<file path="src/rtl/controle_trava.sv">
// Lock controller fed by the serial-password checker: opens the door for a fixed
// time on a correct code and enters a timed lockout after repeated wrong codes.
module controle_trava #(
    parameter int ABRE_CICLOS = 8,
    parameter int MAX_ERROS   = 3,
    parameter int BLOQ_CICLOS = 16,
    parameter int CNT_W       = 8
) (
    input  logic                             clk,
    input  logic                             rst,
    input  logic                             aberta,
    input  logic                             erro,
    input  logic                             fechar,
    output logic                             porta,
    output logic                             bloqueado,
    output logic                             alarme,
    output logic                             habilita_entrada,
    output logic [$clog2(MAX_ERROS+1)-1:0]   erros
);

    localparam int ERR_W = $clog2(MAX_ERROS + 1);

    localparam logic [CNT_W-1:0] ABRE_INI  = CNT_W'(ABRE_CICLOS - 1);
    localparam logic [CNT_W-1:0] BLOQ_INI  = CNT_W'(BLOQ_CICLOS - 1);
    localparam logic [CNT_W-1:0] TIMER_ZERO = {CNT_W{1'b0}};
    localparam logic [CNT_W-1:0] TIMER_UM   = {{(CNT_W-1){1'b0}}, 1'b1};
    localparam logic [ERR_W-1:0] ERROS_ZERO = {ERR_W{1'b0}};
    localparam logic [ERR_W:0]   ERROS_UM   = {{ERR_W{1'b0}}, 1'b1};
    localparam logic [ERR_W:0]   MAX_ERR    = (ERR_W + 1)'(MAX_ERROS);

    typedef enum logic [1:0] {
        FECHADA  = 2'b00,
        ABERTA   = 2'b01,
        BLOQUEIO = 2'b10
    } estado_t;

    // Even parity over the state register; a flipped state bit is caught
    // even when it lands on another legal encoding.
    function automatic logic paridade_estado(input logic [1:0] e);
        return ^e;
    endfunction

    estado_t          estado_r;
    estado_t          estado_s;
    logic             par_r;
    logic [CNT_W-1:0] timer_r;
    logic [CNT_W-1:0] timer_s;
    logic [ERR_W-1:0] erros_r;
    logic [ERR_W-1:0] erros_s;
    logic [ERR_W:0]   erros_inc_s;
    logic             alarme_s;
    logic             porta_r;
    logic             bloqueado_r;
    logic             alarme_r;
    logic             habilita_r;

    assign erros_inc_s = {1'b0, erros_r} + ERROS_UM;

    // Next-state, timer and error-count logic.
    always_comb begin
        estado_s = estado_r;
        timer_s  = timer_r;
        erros_s  = erros_r;
        alarme_s = 1'b0;
        if (paridade_estado(estado_r) != par_r) begin
            estado_s = FECHADA;
            timer_s  = TIMER_ZERO;
            erros_s  = ERROS_ZERO;
        end else begin
            case (estado_r)
                FECHADA: begin
                    // erro wins over aberta when both arrive together
                    if (erro) begin
                        if (erros_inc_s >= MAX_ERR) begin
                            estado_s = BLOQUEIO;
                            timer_s  = BLOQ_INI;
                            erros_s  = ERROS_ZERO;
                            alarme_s = 1'b1;
                        end else begin
                            erros_s = erros_inc_s[ERR_W-1:0];
                        end
                    end else if (aberta) begin
                        estado_s = ABERTA;
                        timer_s  = ABRE_INI;
                        erros_s  = ERROS_ZERO;
                    end else begin
                        estado_s = FECHADA;
                    end
                end
                ABERTA: begin
                    if (fechar) begin
                        estado_s = FECHADA;
                        timer_s  = TIMER_ZERO;
                    end else if (timer_r == TIMER_ZERO) begin
                        estado_s = FECHADA;
                    end else begin
                        timer_s = timer_r - TIMER_UM;
                    end
                end
                BLOQUEIO: begin
                    if (timer_r == TIMER_ZERO) begin
                        estado_s = FECHADA;
                        erros_s  = ERROS_ZERO;
                    end else begin
                        timer_s = timer_r - TIMER_UM;
                    end
                end
                default: begin
                    estado_s = FECHADA;
                    timer_s  = TIMER_ZERO;
                    erros_s  = ERROS_ZERO;
                end
            endcase
        end
    end

    // State, counters and outputs, all derived from the next state.
    always_ff @(posedge clk or negedge rst) begin
        if (!rst) begin
            estado_r    <= FECHADA;
            par_r       <= 1'b0;
            timer_r     <= TIMER_ZERO;
            erros_r     <= ERROS_ZERO;
            porta_r     <= 1'b0;
            bloqueado_r <= 1'b0;
            alarme_r    <= 1'b0;
            habilita_r  <= 1'b1;
        end else begin
            estado_r    <= estado_s;
            par_r       <= paridade_estado(estado_s);
            timer_r     <= timer_s;
            erros_r     <= erros_s;
            porta_r     <= (estado_s == ABERTA);
            bloqueado_r <= (estado_s == BLOQUEIO);
            alarme_r    <= alarme_s;
            habilita_r  <= (estado_s == FECHADA);
        end
    end

    assign porta            = porta_r;
    assign bloqueado        = bloqueado_r;
    assign alarme           = alarme_r;
    assign habilita_entrada = habilita_r;
    assign erros            = erros_r;

endmodule
</file>
<file path="config.mk">
export PLATFORM = ihp-sg13g2
export DESIGN_NAME = controle_trava
export DESIGN_NICKNAME = d
export VERILOG_FILES = /design/src/rtl/controle_trava.sv
export SDC_FILE = /design/constraint.sdc
export NUM_CORES = 1
export LEC_CHECK = 0
export ABC_AREA = 1
export BUFFER_PORTS_ARGS = -buffer_cell sg13g2_buf_2
export CAP_MARGIN = 20
export CORE_AREA = 22 22 85 88
export DETAILED_ROUTE_END_ITERATION = 10
export DIE_AREA = 0 0 107 110
export GPL_ROUTABILITY_DRIVEN = 0
export PLACE_DENSITY_LB_ADDON = 0.12
export RECOVER_POWER = 50
export SLEW_MARGIN = 20
export SYNTH_ARGS = -nofsm -noshare
export SYNTH_HDL_FRONTEND = slang
export SYNTH_SLANG_ARGS = --single-unit
</file>
<file path="constraint.sdc">
create_clock -name clk -period 1.3 [get_ports clk]
set_clock_uncertainty 0.05 [all_clocks]
set_input_delay 0.195 -clock clk [delete_from_list [all_inputs] [get_ports clk]]
set_output_delay 0.195 -clock clk [all_outputs]
set_load 0.005 [all_outputs]
</file>
<file path="ihp-sg13g2_excerpts/config.mk">
# From ihp-sg13g2/config.mk (excerpt)
# The design's config.mk overrides what is set with ?=.
export DONT_USE_CELLS += \
sg13g2_lgcp_1 \
sg13g2_sighold \
sg13g2_slgcp_1 \
sg13g2_dfrbp_2
export IO_PLACER_V ?= Metal2
export IO_PLACER_H ?= Metal3
export CORE_MARGIN ?= 17.5
export PLACE_DENSITY ?= 0.65
export MIN_ROUTING_LAYER    ?= Metal2
export MAX_ROUTING_LAYER    ?= Metal5
</file>
<file path="ihp-sg13g2_excerpts/tech.lef">
# From ihp-sg13g2/lef/sg13g2_tech.lef (excerpt)
LAYER Metal1
  TYPE ROUTING ;
  DIRECTION HORIZONTAL ;
  PITCH 0.42 ;
  WIDTH 0.16 ;
END Metal1
LAYER Metal2
  TYPE ROUTING ;
  DIRECTION VERTICAL ;
  PITCH 0.48 ;
  WIDTH 0.20 ;
END Metal2
LAYER Metal3
  TYPE ROUTING ;
  DIRECTION HORIZONTAL ;
  PITCH 0.42 ;
  WIDTH 0.20 ;
END Metal3
LAYER Metal4
  TYPE ROUTING ;
  DIRECTION VERTICAL ;
  PITCH 0.48 ;
  WIDTH 0.20 ;
END Metal4
LAYER Metal5
  TYPE ROUTING ;
  DIRECTION HORIZONTAL ;
  PITCH 0.42 ;
  WIDTH 0.20 ;
END Metal5
# From ihp-sg13g2/lef/sg13g2_stdcell.lef (excerpt)
SITE CoreSite
  CLASS CORE ;
  SIZE 0.48 BY 3.78 ;
END CoreSite
</file>
<file path="ihp-sg13g2_excerpts/setRC.tcl">
# From ihp-sg13g2/setRC.tcl (excerpt)
# Resistance in kohm and capacitance in pF, per um of wire. Final timing uses extracted values instead.
set_layer_rc -layer Metal2 -resistance 2.53519E-03 -capacitance 1.69121E-04
set_layer_rc -layer Metal3 -resistance 1.54329E-03 -capacitance 1.82832E-04
set_layer_rc -layer Metal4 -resistance 6.31424E-04 -capacitance 1.66454E-04
set_layer_rc -layer Metal5 -resistance 6.84051E-04 -capacitance 8.57431E-05
set_wire_rc -signal -resistance 2.07259E-03 -capacitance 1.73072E-04
set_wire_rc -clock -resistance 2.48603E-03 -capacitance 1.44812E-04
</file>
<file path="ihp-sg13g2_excerpts/cells.lib">
/* Excerpt of the cell library that the flow read, with its values unchanged. It holds, for a
   selection of cell families, the type with the most total area after synthesis (run 1). Some cells
   of the worst setup path after layout (run 1) are included. Delay tables are given for some arcs
   of that path. Where several tables fit an arc's edges, the slowest sets its delay; tables that
   set no delay on this path are left out. Other cells, attributes and tables are omitted. */
/* ihp-sg13g2/lib/sg13g2_stdcell_typ_1p20V_25C.lib */
library (sg13g2_stdcell_typ_1p20V_25C) {
  delay_model : table_lookup;
  capacitive_load_unit (1,pf);
  leakage_power_unit : "1pW";
  time_unit : "1ns";
  voltage_unit : "1V";
  input_threshold_pct_fall : 50;
  input_threshold_pct_rise : 50;
  nom_temperature : 25;
  nom_voltage : 1.2;
  output_threshold_pct_fall : 50;
  output_threshold_pct_rise : 50;
  slew_lower_threshold_pct_fall : 20;
  slew_lower_threshold_pct_rise : 20;
  slew_upper_threshold_pct_fall : 80;
  slew_upper_threshold_pct_rise : 80;
  operating_conditions (sg13g2_stdcell_typ_1p20V_25C) {
    process : 1;
    temperature : 25;
    voltage : 1.2;
  }
  lu_table_template (TIMING_DELAY_7x7ds1) {
    variable_1 : input_net_transition;
    variable_2 : total_output_net_capacitance;
  }
  cell (sg13g2_a22oi_1) {
    area : 10.8486;
    pin (Y) {
      direction : "output";
      function : "!((A1*A2)+(B1*B2))";
      timing () {
        related_pin : "B2";
        timing_sense : negative_unate;
        timing_type : combinational;
        when : "(A1 * !A2)";
        cell_fall (TIMING_DELAY_7x7ds1) {
          index_1 ("0.0186, 0.0966, 0.174, 0.3294, 0.6408, 1.263, 2.5074");
          index_2 ("0.001, 0.0234, 0.039, 0.0648, 0.108, 0.18, 0.3");
          values ( \
            "0.0346027, 0.128508, 0.192537, 0.297978, 0.474808, 0.768829, 1.25867", \
            "0.0598503, 0.170419, 0.23514, 0.340913, 0.517417, 0.811947, 1.30177", \
            "0.0741788, 0.206527, 0.275347, 0.382694, 0.559502, 0.853616, 1.34394", \
            "0.0935818, 0.263053, 0.343488, 0.461037, 0.642365, 0.936887, 1.42612", \
            "0.1207, 0.346919, 0.449692, 0.590871, 0.795374, 1.10384, 1.59528", \
            "0.156251, 0.466003, 0.601299, 0.786018, 1.0386, 1.39681, 1.92503", \
            "0.202641, 0.623543, 0.812434, 1.06019, 1.39482, 1.84742, 2.47895" \
          );
        }
      }
    }
    pin (A1) {
      direction : "input";
      capacitance : 0.00310361;
    }
    pin (A2) {
      direction : "input";
      capacitance : 0.00309569;
    }
    pin (B1) {
      direction : "input";
      capacitance : 0.00303787;
    }
    pin (B2) {
      direction : "input";
      capacitance : 0.00301539;
    }
  }
  cell (sg13g2_dfrbpq_1) {
    area : 48.9888;
    cell_leakage_power : 510.516;
    pin (Q) {
      direction : "output";
      function : "IQ";
      timing () {
        related_pin : "CLK";
        timing_sense : non_unate;
        timing_type : rising_edge;
        cell_fall (TIMING_DELAY_7x7ds1) {
          index_1 ("0.0186, 0.0966, 0.174, 0.3294, 0.6408, 1.263, 2.5074");
          index_2 ("0.001, 0.0234, 0.039, 0.0648, 0.108, 0.18, 0.3");
          values ( \
            "0.154285, 0.209118, 0.243731, 0.300859, 0.396453, 0.555453, 0.820278", \
            "0.191894, 0.246853, 0.281603, 0.338701, 0.434144, 0.593605, 0.857955", \
            "0.217177, 0.272107, 0.306819, 0.363899, 0.459339, 0.618299, 0.883161", \
            "0.253708, 0.308658, 0.343414, 0.400468, 0.495945, 0.654813, 0.919667", \
            "0.304544, 0.359502, 0.394272, 0.451322, 0.546755, 0.705678, 0.97054", \
            "0.373717, 0.428682, 0.463415, 0.520528, 0.615938, 0.774976, 1.03977", \
            "0.460282, 0.51517, 0.549932, 0.607023, 0.702482, 0.861511, 1.12629" \
          );
        }
      }
    }
    pin (CLK) {
      direction : "input";
      capacitance : 0.00276968;
    }
    pin (D) {
      direction : "input";
      capacitance : 0.00141962;
    }
    pin (RESET_B) {
      direction : "input";
      capacitance : 0.00508666;
    }
    ff (IQ,IQN) {
      clear : "RESET_B'";
      clocked_on : "CLK";
      next_state : "D";
    }
  }
  cell (sg13g2_inv_1) {
    area : 5.4432;
    cell_leakage_power : 63.0032;
    pin (Y) {
      direction : "output";
      function : "!(A)";
    }
    pin (A) {
      direction : "input";
      capacitance : 0.00286745;
    }
  }
  cell (sg13g2_nand2_1) {
    area : 7.2576;
    cell_leakage_power : 81.2456;
    pin (Y) {
      direction : "output";
      function : "!(A*B)";
    }
    pin (A) {
      direction : "input";
      capacitance : 0.00288593;
    }
    pin (B) {
      direction : "input";
      capacitance : 0.00297812;
    }
  }
  cell (sg13g2_nand3_1) {
    area : 9.072;
    pin (Y) {
      direction : "output";
      function : "!(A*B*C)";
      timing () {
        related_pin : "A";
        timing_sense : negative_unate;
        timing_type : combinational;
        cell_fall (TIMING_DELAY_7x7ds1) {
          index_1 ("0.0186, 0.0966, 0.174, 0.3294, 0.6408, 1.263, 2.5074");
          index_2 ("0.001, 0.0234, 0.039, 0.0648, 0.108, 0.18, 0.3");
          values ( \
            "0.0439296, 0.180243, 0.273306, 0.426913, 0.684112, 1.11264, 1.82685", \
            "0.0694206, 0.217081, 0.310674, 0.464647, 0.722055, 1.15111, 1.86538", \
            "0.0856332, 0.252329, 0.347774, 0.502035, 0.759518, 1.18809, 1.90242", \
            "0.108146, 0.311207, 0.416124, 0.575859, 0.834069, 1.2623, 1.97746", \
            "0.140848, 0.401689, 0.527262, 0.708536, 0.98259, 1.41476, 2.12781", \
            "0.187646, 0.531913, 0.692326, 0.915855, 1.23504, 1.70455, 2.43509", \
            "0.254861, 0.712685, 0.926169, 1.21319, 1.61689, 2.17871, 2.99382" \
          );
        }
      }
    }
    pin (A) {
      direction : "input";
      capacitance : 0.00287977;
    }
    pin (B) {
      direction : "input";
      capacitance : 0.00300949;
    }
    pin (C) {
      direction : "input";
      capacitance : 0.00297917;
    }
  }
  cell (sg13g2_xnor2_1) {
    area : 14.5152;
    cell_leakage_power : 194.767;
    pin (Y) {
      direction : "output";
      function : "!(A^B)";
    }
    pin (A) {
      direction : "input";
      capacitance : 0.00562179;
    }
    pin (B) {
      direction : "input";
      capacitance : 0.00508831;
    }
  }
}
</file>
======== Cells and area after synthesis (run 1), for the excerpt's cell types ========
cells by type
  cell                           number  area (µm²)
  dfrbpq_1                       15      734.8
  nand2_1                        15      108.9
  inv_1                          18      98.0
  nand3_1                        8       72.6
  xnor2_1                        5       72.6
  a22oi_1                        4       43.4
  types not in the excerpt (12)  31      283.0
  all cells                      96      1413.3

======== Slew, load and delay along the final worst setup path (run 1) ========
Loads are pin plus wire capacitance. Wire resistance can move a delay away from a plain table lookup.
start of the path
  path kind ............................... register -> register
  clock arrival at the launching flip-flop .. 0.1844 ns
arc by arc
  cell      pins    edge in and out  input wire delay (ns)  slew at the input (ns)  output load (pF)  cell delay (ns)  output arrival (ns)
  dfrbpq_1  CLK->Q  rise->fall       0.0000                 0.0459                  0.0161            0.2044           0.3887
  nor2_2    A->Y    fall->rise       0.0001                 0.0573                  0.0142            0.0924           0.4812
  nand3_1   A->Y    rise->fall       0.0002                 0.0790                  0.0100            0.1219           0.6033
  nor2b_2   A->Y    fall->rise       0.0001                 0.1091                  0.0191            0.1141           0.7175
  nand3_1   B->Y    rise->fall       0.0002                 0.1049                  0.0131            0.1598           0.8775
  buf_1     A->X    fall->fall       0.0000                 0.1329                  0.0036            0.1015           0.9790
  buf_1     A->X    fall->fall       0.0000                 0.0254                  0.0160            0.0925           1.0715
  nand3_1   A->Y    fall->rise       0.0001                 0.0578                  0.0040            0.0472           1.1189
  a22oi_1   B2->Y   rise->fall       0.0000                 0.0611                  0.0036            0.0606           1.1795
at the end point
  arrival time ............................ 1.1795 ns
  data required time ...................... 1.3155 ns
  setup slack ............................. 0.1360 ns

==> flow_summary_export.csv, run 1 <==
group,metric,value,unit
outcome,status,"finished, final reports clean",
placement,dp.cells,111,
floorplan,die_area,0.01177,mm2
detailed_routing,vias,627,
detailed_routing,routed_wl,2.170,mm
synth,seq_area_frac_synth,0.5200,
synth,syn_inst,96,
floorplan,start_util,0.3498,
worst_setup_path,path_depth,8,
timing,max-slew-margin-rel,0.9081,
synth,postSynthAreaPerCell,14.72,um2
clocking,clkSlewWorstSetupHoldPaths,50,ps
detailed_routing,viasPerCell,5.314,
detailed_routing,firstDrtPassIters,4,
hold_path,worstHoldPathType,"input port to flop",
timing,setup_viol,0,
worst_setup_path,endpoint_kind,"flop",
clocking,htreeDepth,2,
synth,synth_seq_cells,15,
detailed_routing,wl_per_cell,18.39,um
worst_setup_path,start_kind,"flop",
finish,multiInputGateArea,558.8,um2
timing,finalMaxSlewViolations,0,
clocking,cts.repair.resized,0,
global_route,first_global_vias,652,
global_route,grt_antenna_before_repair,0,
detailed_routing,drc,0,
clocking,cts_sinks,15,
finish,nNetsFinal,124,
worst_setup_path,critPathBufInv,2,
clocking,cts_buffers,5,
worst_setup_path,cp_max_fo,4,
worst_setup_path,slowest_stage,"dfrbpq_1",
finish,drive_gt1_frac,0.1695,
worst_setup_path,cpMostUsedCell,"nand3_1",
floorplan,rows,17,
synth,synth_warnings,1,
worst_setup_path,worstSetupEndpoint,"timer_r[0]",
floorplan,tap_cells,0,
worst_setup_path,worst-setup-path-type,"flop to flop",
finish,syn2layout_area_growth,12.84,%
finish,antenna_cells,0,
finish,final_area,0.001595,mm2
worst_setup_path,cp.required,1320,ps
power,powerDensity,981.5,mW/mm2
run,drv_cap,0,
worst_setup_path,r2r_slack,140,ps
global_route,grt_first_pass_wirelength,3.607,mm
timing,min_period,1164,ps
finish,fin_util,0.3947,
placement,port-buffer-count,10,
placement,dp.final_hpwl,1.770,mm
timing,worstMarginPinSlew,230.4,ps
finish,layout.cells.non_filler,118,
finish,layout_common_cells,"inv_1 (19), nand2_1 (15), dfrbpq_1 (15)",
finish,fillers,273,
floorplan,die_w,107,um
worst_setup_path,crit_family,"simple AND/OR/NAND/NOR gates",
timing,fmax,859.1,MHz
worst_setup_path,regToRegStartpoint,"timer_r[0]",
power,p_leak,155.3,nW
power,irDropWorstVdd,4.486,mV
worst_setup_path,startpoint,"timer_r[0]",
timing,period_share,0.8954,
worst_setup_path,critPathArrivalTime,1180,ps
global_route,grt_util_all_layers,0.03010,
floorplan,core_area,0.004041,mm2
detailed_routing,ant_nets,0,
worst_setup_path,path_cells,"nor2_2 > nand3_1 > nor2b_2 > nand3_1 > buf_1 > buf_1 > nand3_1 > a22oi_1",
finish,seqCellArea,734.8,um2
clocking,root_buffer,"buf_2",
floorplan,num_io_pins,11,
worst_setup_path,critical_path.max_stage_delay,200,ps
placement,postPlaceCellArea,0.001542,mm2
finish,mostFrequentLayoutCell,"inv_1",
timing,setup-tns-final,0,ps
worst_setup_path,r2r_end,"timer_r[0]",
power,power,1.565,mW
global_route,grt_start_max_net_pins,9,
synth,syn-num-nets,101,
global_route,grt_overflow_total,0,
worst_setup_path,reg2reg_depth,8,
clocking,cts.path.max_buffers,2,
clocking,tritoncts,"built",
floorplan,fp.dieH,110,um
timing,hold_violations,0,
synth,syn_area,0.001413,mm2
clocking,clk_latency,180,ps
detailed_routing,drt_iter0_drc,21,
timing,fanout_violations,0,
timing,rsz0062_at_grt,"false",
synth,synth_cell_type_count,18,
==> per-stage QoR <==
| stage | hold slack [ps] | worst slack [ps] |
|---|---|---|
| floorplan | 199.1 | 176.1 |
| global placement | 225.1 | 160.2 |
| detailed placement | 219.1 | 162.9 |
| CTS | 160.5 | 146.5 |
| global route | 152.3 | 5.351 |
| finish | 166.2 | 136.0 |
==> registers in the layout, indices dropped and copies added, names as in the netlist <==
signal / cells
bloqueado: 1
timer_r: 8
alarme: 1
erros: 2
porta: 1
habilita_entrada: 1
par_r: 1
==> power breakdown <==
part | total (mW) | switching (mW) | internal (mW)
clock | 0.179 | 0.101 | 0.0781
combinational | 0.514 | 0.297 | 0.217
sequential | 0.873 | 0.0512 | 0.821
total | 1.57 | 0.449 | 1.12
==> how the worst min path moves through the flow <==
stage	to	depth (start not counted)	slack [ps]	start
after floorplan	timer_r[7]	2	200	timer_r[7]
after global placement	timer_r[7]	2	230	timer_r[7]
after detailed placement	timer_r[7]	2	220	timer_r[7]
after CTS	alarme	3	160	erro
after global routing	alarme	3	150	erro
final	alarme	3	170	erro
==> layer usage <==
| metal | track usage | wire, um |
|---|---|---|
| Metal4 | 0 | 10 |
| Metal3 | 0.04713 | 969 |
| Metal2 | 0.07639 | 1191 |
| Metal5 | 0 | 0 |
==> what timing repair did <==
action                                  4_1_cts  5_1_grt
setup buffers                                 0        1
endpoints found under the setup margin        0        2
hold buffers                                  0        0
endpoints found under the hold margin         0        0
==> worst register-to-register path: cells and delay by family, from the launching register on <==
kind                   cells  stage delay, ps
buffers and inverters      2             190
AND/OR/NAND/NOR            5             530
flip-flops                 1             200
AO/OA/AOI/OAI              1              60
==> kinds of logic (layout without fill, tap and decap cells) <==
family / Yosys count / count (layout) / share of synthesized area
buffers and inverters: 21 / 43 / 0.08473
XOR/XNOR: 5 / 5 / 0.05135
AND/OR/NAND/NOR: 42 / 42 / 0.2516
AO/OA/AOI/OAI: 13 / 13 / 0.09233
flip-flops: 15 / 15 / 0.5200
==> cell type report <==
cell class | instances | share of cell area
sequential | 15 | 0.4608
multi-input combinational | 60 | 0.3504
timing repair buffer | 17 | 0.08646
inverter | 20 | 0.07053
clock buffer | 5 | 0.02844
clock inverter | 1 | 0.003413
==> synth_stat cells <==
library cell | number | share of area
nor3_1 | 2 | 0.013
o21ai_1 | 3 | 0.019
nand2_1 | 15 | 0.077
nand2b_1 | 4 | 0.026
inv_1 | 18 | 0.069
a21oi_2 | 1 | 0.010
buf_1 | 1 | 0.0051
nor2b_2 | 2 | 0.018
inv_2 | 2 | 0.010
nor2_2 | 1 | 0.0077
nand3_1 | 8 | 0.051
dfrbpq_1 | 15 | 0.52
nor3_2 | 1 | 0.012
nor2_1 | 8 | 0.041
and2_1 | 1 | 0.0064
a22oi_1 | 4 | 0.031
xnor2_1 | 5 | 0.051
a21oi_1 | 5 | 0.032
Note: power is estimated with default switching activity, not from simulation.
==> run 2, diff against run 1 <==
- PLACE_DENSITY_LB_ADDON: 0.12 -> unset
==> flow_summary_export.csv, run 2 (synthesis results as in run 1) <==
group,metric,value,unit
power,power,1.558,mW
detailed_routing,drt_iter0_drc,47,
detailed_routing,wl_metal3,883,um
timing,min_period,1196,ps
timing,hold_violations,0,
floorplan,core_area,0.004041,mm2
global_route,grt_start_max_net_pins,9,
clocking,cts_buffers,5,
floorplan,die_area,0.01177,mm2
clocking,htreeDepth,2,
power,p_leak,156.9,nW
floorplan,fp.dieH,110,um
clocking,tritoncts,"built",
timing,setup_viol,0,
detailed_routing,wl_metal4,58,um
finish,antenna_cells,0,
finish,mostFrequentLayoutCell,"inv_1",
clocking,cts.path.max_buffers,2,
worst_setup_path,path_cells,"nor2_2 > nand3_1 > nor2b_2 > nand3_1 > buf_1 > nand3_1 > a22oi_1",
clocking,clkSlewWorstSetupHoldPaths,50,ps
clocking,root_buffer,"buf_2",
placement,dp.final_hpwl,1.866,mm
finish,nNetsFinal,121,
floorplan,start_util,0.3498,
global_route,grt_util_all_layers,0.03046,
timing,period_share,0.9200,
worst_setup_path,endpoint_kind,"flop",
detailed_routing,firstDrtPassIters,4,
detailed_routing,ant_nets,0,
worst_setup_path,start_kind,"flop",
detailed_routing,metal2_length,1.361,mm
power,irDropWorstVdd,5.174,mV
clocking,cts_setup_buffers,0,
finish,largest_register,"timer_r",
placement,port-buffer-count,10,
timing,worstMarginPinSlew,266.6,ps
detailed_routing,vias,619,
finish,largest_register_ffs,8,
detailed_routing,wl_per_cell,20.03,um
global_route,grt_first_pass_wirelength,3.693,mm
global_route,first_global_vias,603,
power,powerDensity,991.3,mW/mm2
detailed_routing,drc,0,
clocking,hold_buffers,0,
global_route,grt_overflow_total,0,
worst_setup_path,critical_path.max_stage_delay,210,ps
timing,fmax,836.1,MHz
finish,drive_gt1_frac,0.1652,
run,drv_cap,0,
floorplan,rows,17,
finish,layout_common_cells,"inv_1 (19), nand2_1 (15), dfrbpq_1 (15)",
timing,max-slew-margin-rel,0.8937,
floorplan,die_w,107,um
timing,finalMaxSlewViolations,0,
outcome,status,"finished, final reports clean",
clocking,cts.repair.resized,0,
worst_setup_path,cp.required,1310,ps
worst_setup_path,worst-setup-path-type,"flop to flop",
timing,setup-tns-final,0,ps
clocking,cts_sinks,15,
detailed_routing,viasPerCell,5.383,
worst_setup_path,critPathArrivalTime,1210,ps
worst_setup_path,slowest_stage,"dfrbpq_1",
worst_setup_path,cpMostUsedCell,"nand3_1",
finish,syn2layout_area_growth,11.17,%
hold_path,worstHoldPathType,"input port to flop",
detailed_routing,routed_wl,2.303,mm
floorplan,tap_cells,0,
timing,rsz0062_at_grt,"false",
timing,fanout_violations,0,
floorplan,num_io_pins,11,
worst_setup_path,cp_max_fo,4,
global_route,grt_antenna_before_repair,0,
clocking,clk_latency,180,ps
-- run 2: cell count changes in the layout (fill, tap and decap cells not counted) --
cell / previous run / this run
buf_1: 9 / 7
buf_2: 13 / 12
-- run 2: through the flow --
stage               utilization  worst slack [ps]  std cells  instance area (um2)  hold WS, ps
floorplan                     -             176.1         96                 1413        199.1
global placement         0.3776             171.2        109                 1526        219.5
detailed placement       0.3776             114.5        109                 1526        221.2
CTS                      0.3902             97.86        115                 1577        174.0
global route             0.3889             6.589        115                 1571        175.2
finish                   0.3889             104.0        115                 1571        171.5
-- run 2: where the power goes --
part,total (mW),internal (mW),switching (mW)
clock,0.179,0.0781,0.101
combinational,0.503,0.201,0.302
sequential,0.876,0.821,0.0548
-- run 2: layout make-up --
cell class,count,area [um2]
fill,271,2469
sequential,15,734.8
multi-input combinational,60,558.8
timing repair buffer,14,114.3
inverter,20,112.5
clock buffer,5,45.36
clock inverter,1,5.443
-- run 2: worst paths after layout --
path / slack [ps] / from / depth (start not counted) / end
setup / recovery: 100 / timer_r[0] / 7 / timer_r[3]
hold / removal: 170 / aberta / 3 / porta
setup reg to reg: 100 / timer_r[0] / 7 / timer_r[3]
hold reg to reg: 230 / timer_r[7] / 2 / timer_r[7]
max in group asynchronous: 620 / rst / 2 / timer_r[6]
min in group asynchronous: 300 / rst / 1 / timer_r[1]
-- run 2: routing by layer --
layer | global-route usage | up-vias | part of all wire
Metal1 | - | 349 | -
Metal3 | 0.03981 | 20 | 0.38
Metal2 | 0.08742 | 250 | 0.59
Metal5 | 0 | - | 0
Metal4 | 0 | 0 | 0.025
-- run 2: critical path: cells and delay by family (launching register included) --
| kind | cells | cell delay (ps) |
|---|---|---|
| AO/OA/AOI/OAI | 1 | 70 |
| flip-flops | 1 | 210 |
| AND/OR/NAND/NOR | 5 | 610 |
| buffers and inverters | 1 | 150 |
==> run 3, diff against run 2 <==
- GPL_TIMING_DRIVEN: unset -> 0
==> flow_summary_export.csv, run 3 (synthesis results as in run 1) <==
group,metric,value,unit
floorplan,die_area,0.01177,mm2
timing,finalMaxSlewViolations,0,
floorplan,fp.dieH,110,um
detailed_routing,viasPerCell,5.433,
timing,holdWs,175.3,ps
worst_setup_path,cpMostUsedCell,"nand3_1",
global_route,grt_overflow_total,0,
finish,largest_register_ffs,8,
floorplan,num_io_pins,11,
finish,mostFrequentLayoutCell,"inv_1",
floorplan,rows,17,
finish,drive_gt1_frac,0.1833,
detailed_routing,metal2_length,1.354,mm
detailed_routing,firstDrtPassIters,4,
worst_setup_path,startpoint,"timer_r[0]",
finish,layout.cells.non_filler,120,
timing,max-slew-margin-rel,0.8849,
timing,fmax,817.6,MHz
finish,nNetsFinal,126,
power,powerDensity,974.1,mW/mm2
detailed_routing,ant_nets,0,
timing,hold_violations,0,
worst_setup_path,r2r_slack,80,ps
clocking,clk_latency,180,ps
detailed_routing,drt_iter0_drc,60,
global_route,grt_antenna_before_repair,0,
detailed_routing,vias,652,
worst_setup_path,worst-setup-path-type,"flop to flop",
power,irDropWorstVdd,9.813,mV
floorplan,die_w,107,um
worst_setup_path,cp_max_fo,4,
finish,multiInputGateArea,571.5,um2
global_route,grt_start_max_net_pins,9,
clocking,root_buffer,"buf_2",
timing,fanout_violations,0,
worst_setup_path,critical_path.max_stage_delay,210,ps
finish,largest_register,"timer_r",
worst_setup_path,critPathArrivalTime,1240,ps
global_route,first_global_vias,660,
floorplan,core_area,0.004041,mm2
floorplan,tap_cells,0,
worst_setup_path,cp.required,1310,ps
global_route,grt_first_pass_wirelength,3.873,mm
global_route,grt_util_all_layers,0.03037,
clocking,cts.path.max_buffers,2,
placement,port-buffer-count,10,
timing,setup_viol,0,
finish,layout_common_cells,"inv_1 (19), nand2_1 (15), dfrbpq_1 (15)",
worst_setup_path,slowest_stage,"dfrbpq_1",
worst_setup_path,reg2reg_depth,8,
hold_path,worstHoldPathType,"input port to flop",
timing,period_share,0.9409,
worst_setup_path,start_kind,"flop",
clocking,hold_buffers,0,
placement,dp.cells,108,
outcome,status,"finished, final reports clean",
worst_setup_path,worstSetupEndpoint,"par_r",
worst_setup_path,endpoint_kind,"flop",
finish,seqCellArea,734.8,um2
clocking,cts_sinks,15,
clocking,tritoncts,"built",
power,p_leak,158.6,nW
timing,worstMarginPinSlew,288.6,ps
worst_setup_path,path_cells,"nor2_2 > nand3_1 > nor2b_2 > nand3_1 > buf_4 > nand3_1 > nor2b_2 > nand2_1",
finish,antenna_cells,0,
detailed_routing,wl_metal3,931,um
finish,fillers,253,
detailed_routing,wl_per_cell,19.51,um
timing,min_period,1223,ps
floorplan,start_util,0.3498,
clocking,cts_buffers,5,
clocking,htreeDepth,2,
run,drv_cap,0,
worst_setup_path,r2r_end,"par_r",
clocking,clkSlewWorstSetupHoldPaths,50,ps
detailed_routing,wl_metal4,54,um
detailed_routing,drc,0,
finish,syn2layout_area_growth,15.15,%
worst_setup_path,regToRegStartpoint,"timer_r[0]",
detailed_routing,routed_wl,2.341,mm
placement,dp.final_hpwl,1.786,mm
[run 3: changes by cell type in the layout (fill, tap and decap cells not counted), sizes merged]
cell	change
buf	+5
[run 3: area by class of cell]
class                           count  share of cell area
Buffer                              1            0.004459
Clock buffer                        5             0.02787
Clock inverter                      1            0.003344
Inverter                           20             0.06912
Multi-Input combinational cell     60              0.3512
Sequential cell                    15              0.4515
Timing Repair Buffer               18             0.09253
[run 3: report_power, final]
part	switching, mW	total [mW]	internal, mW
logic	0.310	0.536	0.226
clock network	0.0970	0.175	0.0780
registers	0.0525	0.874	0.822
total	0.460	1.59	1.13
[run 3: how the worst min path moves through the flow]
stage          startpoint         end  slack [ps]  cells past startpoint
4_1_cts              erro      alarme         160                      3
5_1_grt              erro      alarme         170                      3
6_report             erro      alarme         180                      3
3_5_place_dp   timer_r[7]  timer_r[7]         210                      2
3_3_place_gp   timer_r[7]  timer_r[7]         210                      2
2_1_floorplan  timer_r[7]  timer_r[7]         200                      2
[run 3: layer usage]
layer   share of wire  GRT usage
Metal2           0.58    0.08170
Metal5              0          0
Metal4          0.023  0.0008170
Metal3           0.40    0.04331
[run 3: timing repair]
| item | in CTS | in global routing |
|---|---|---|
| gates resized for setup | 0 | 2 |
| endpoints found under the setup margin | 9 | 13 |
| pin swaps | 1 | 1 |
| setup buffers | 2 | 4 |
| endpoints found under the hold margin | 0 | 0 |
[run 3: critical path, delay by kind of cell, from the launching register on]
kind	cells	cell delay [ps]
simple gates	7	740
buf+inv	1	110
flops	1	210
[run 3: stage by stage]
stage	instance area [um2]	utilization	TNS, ps	power (mW)	setup slack (ps)
finish	1628	0.4028	0	1.585	76.84
global route	1628	0.4028	-3.515	1.688	-3.515
CTS	1591	0.3938	0	1.572	66.03
detailed placement	1519	0.3758	-318.4	1.382	-71.41
global placement	1504	0.3723	-22.49	1.358	-13.55
floorplan	1413	-	0	1.238	176.1
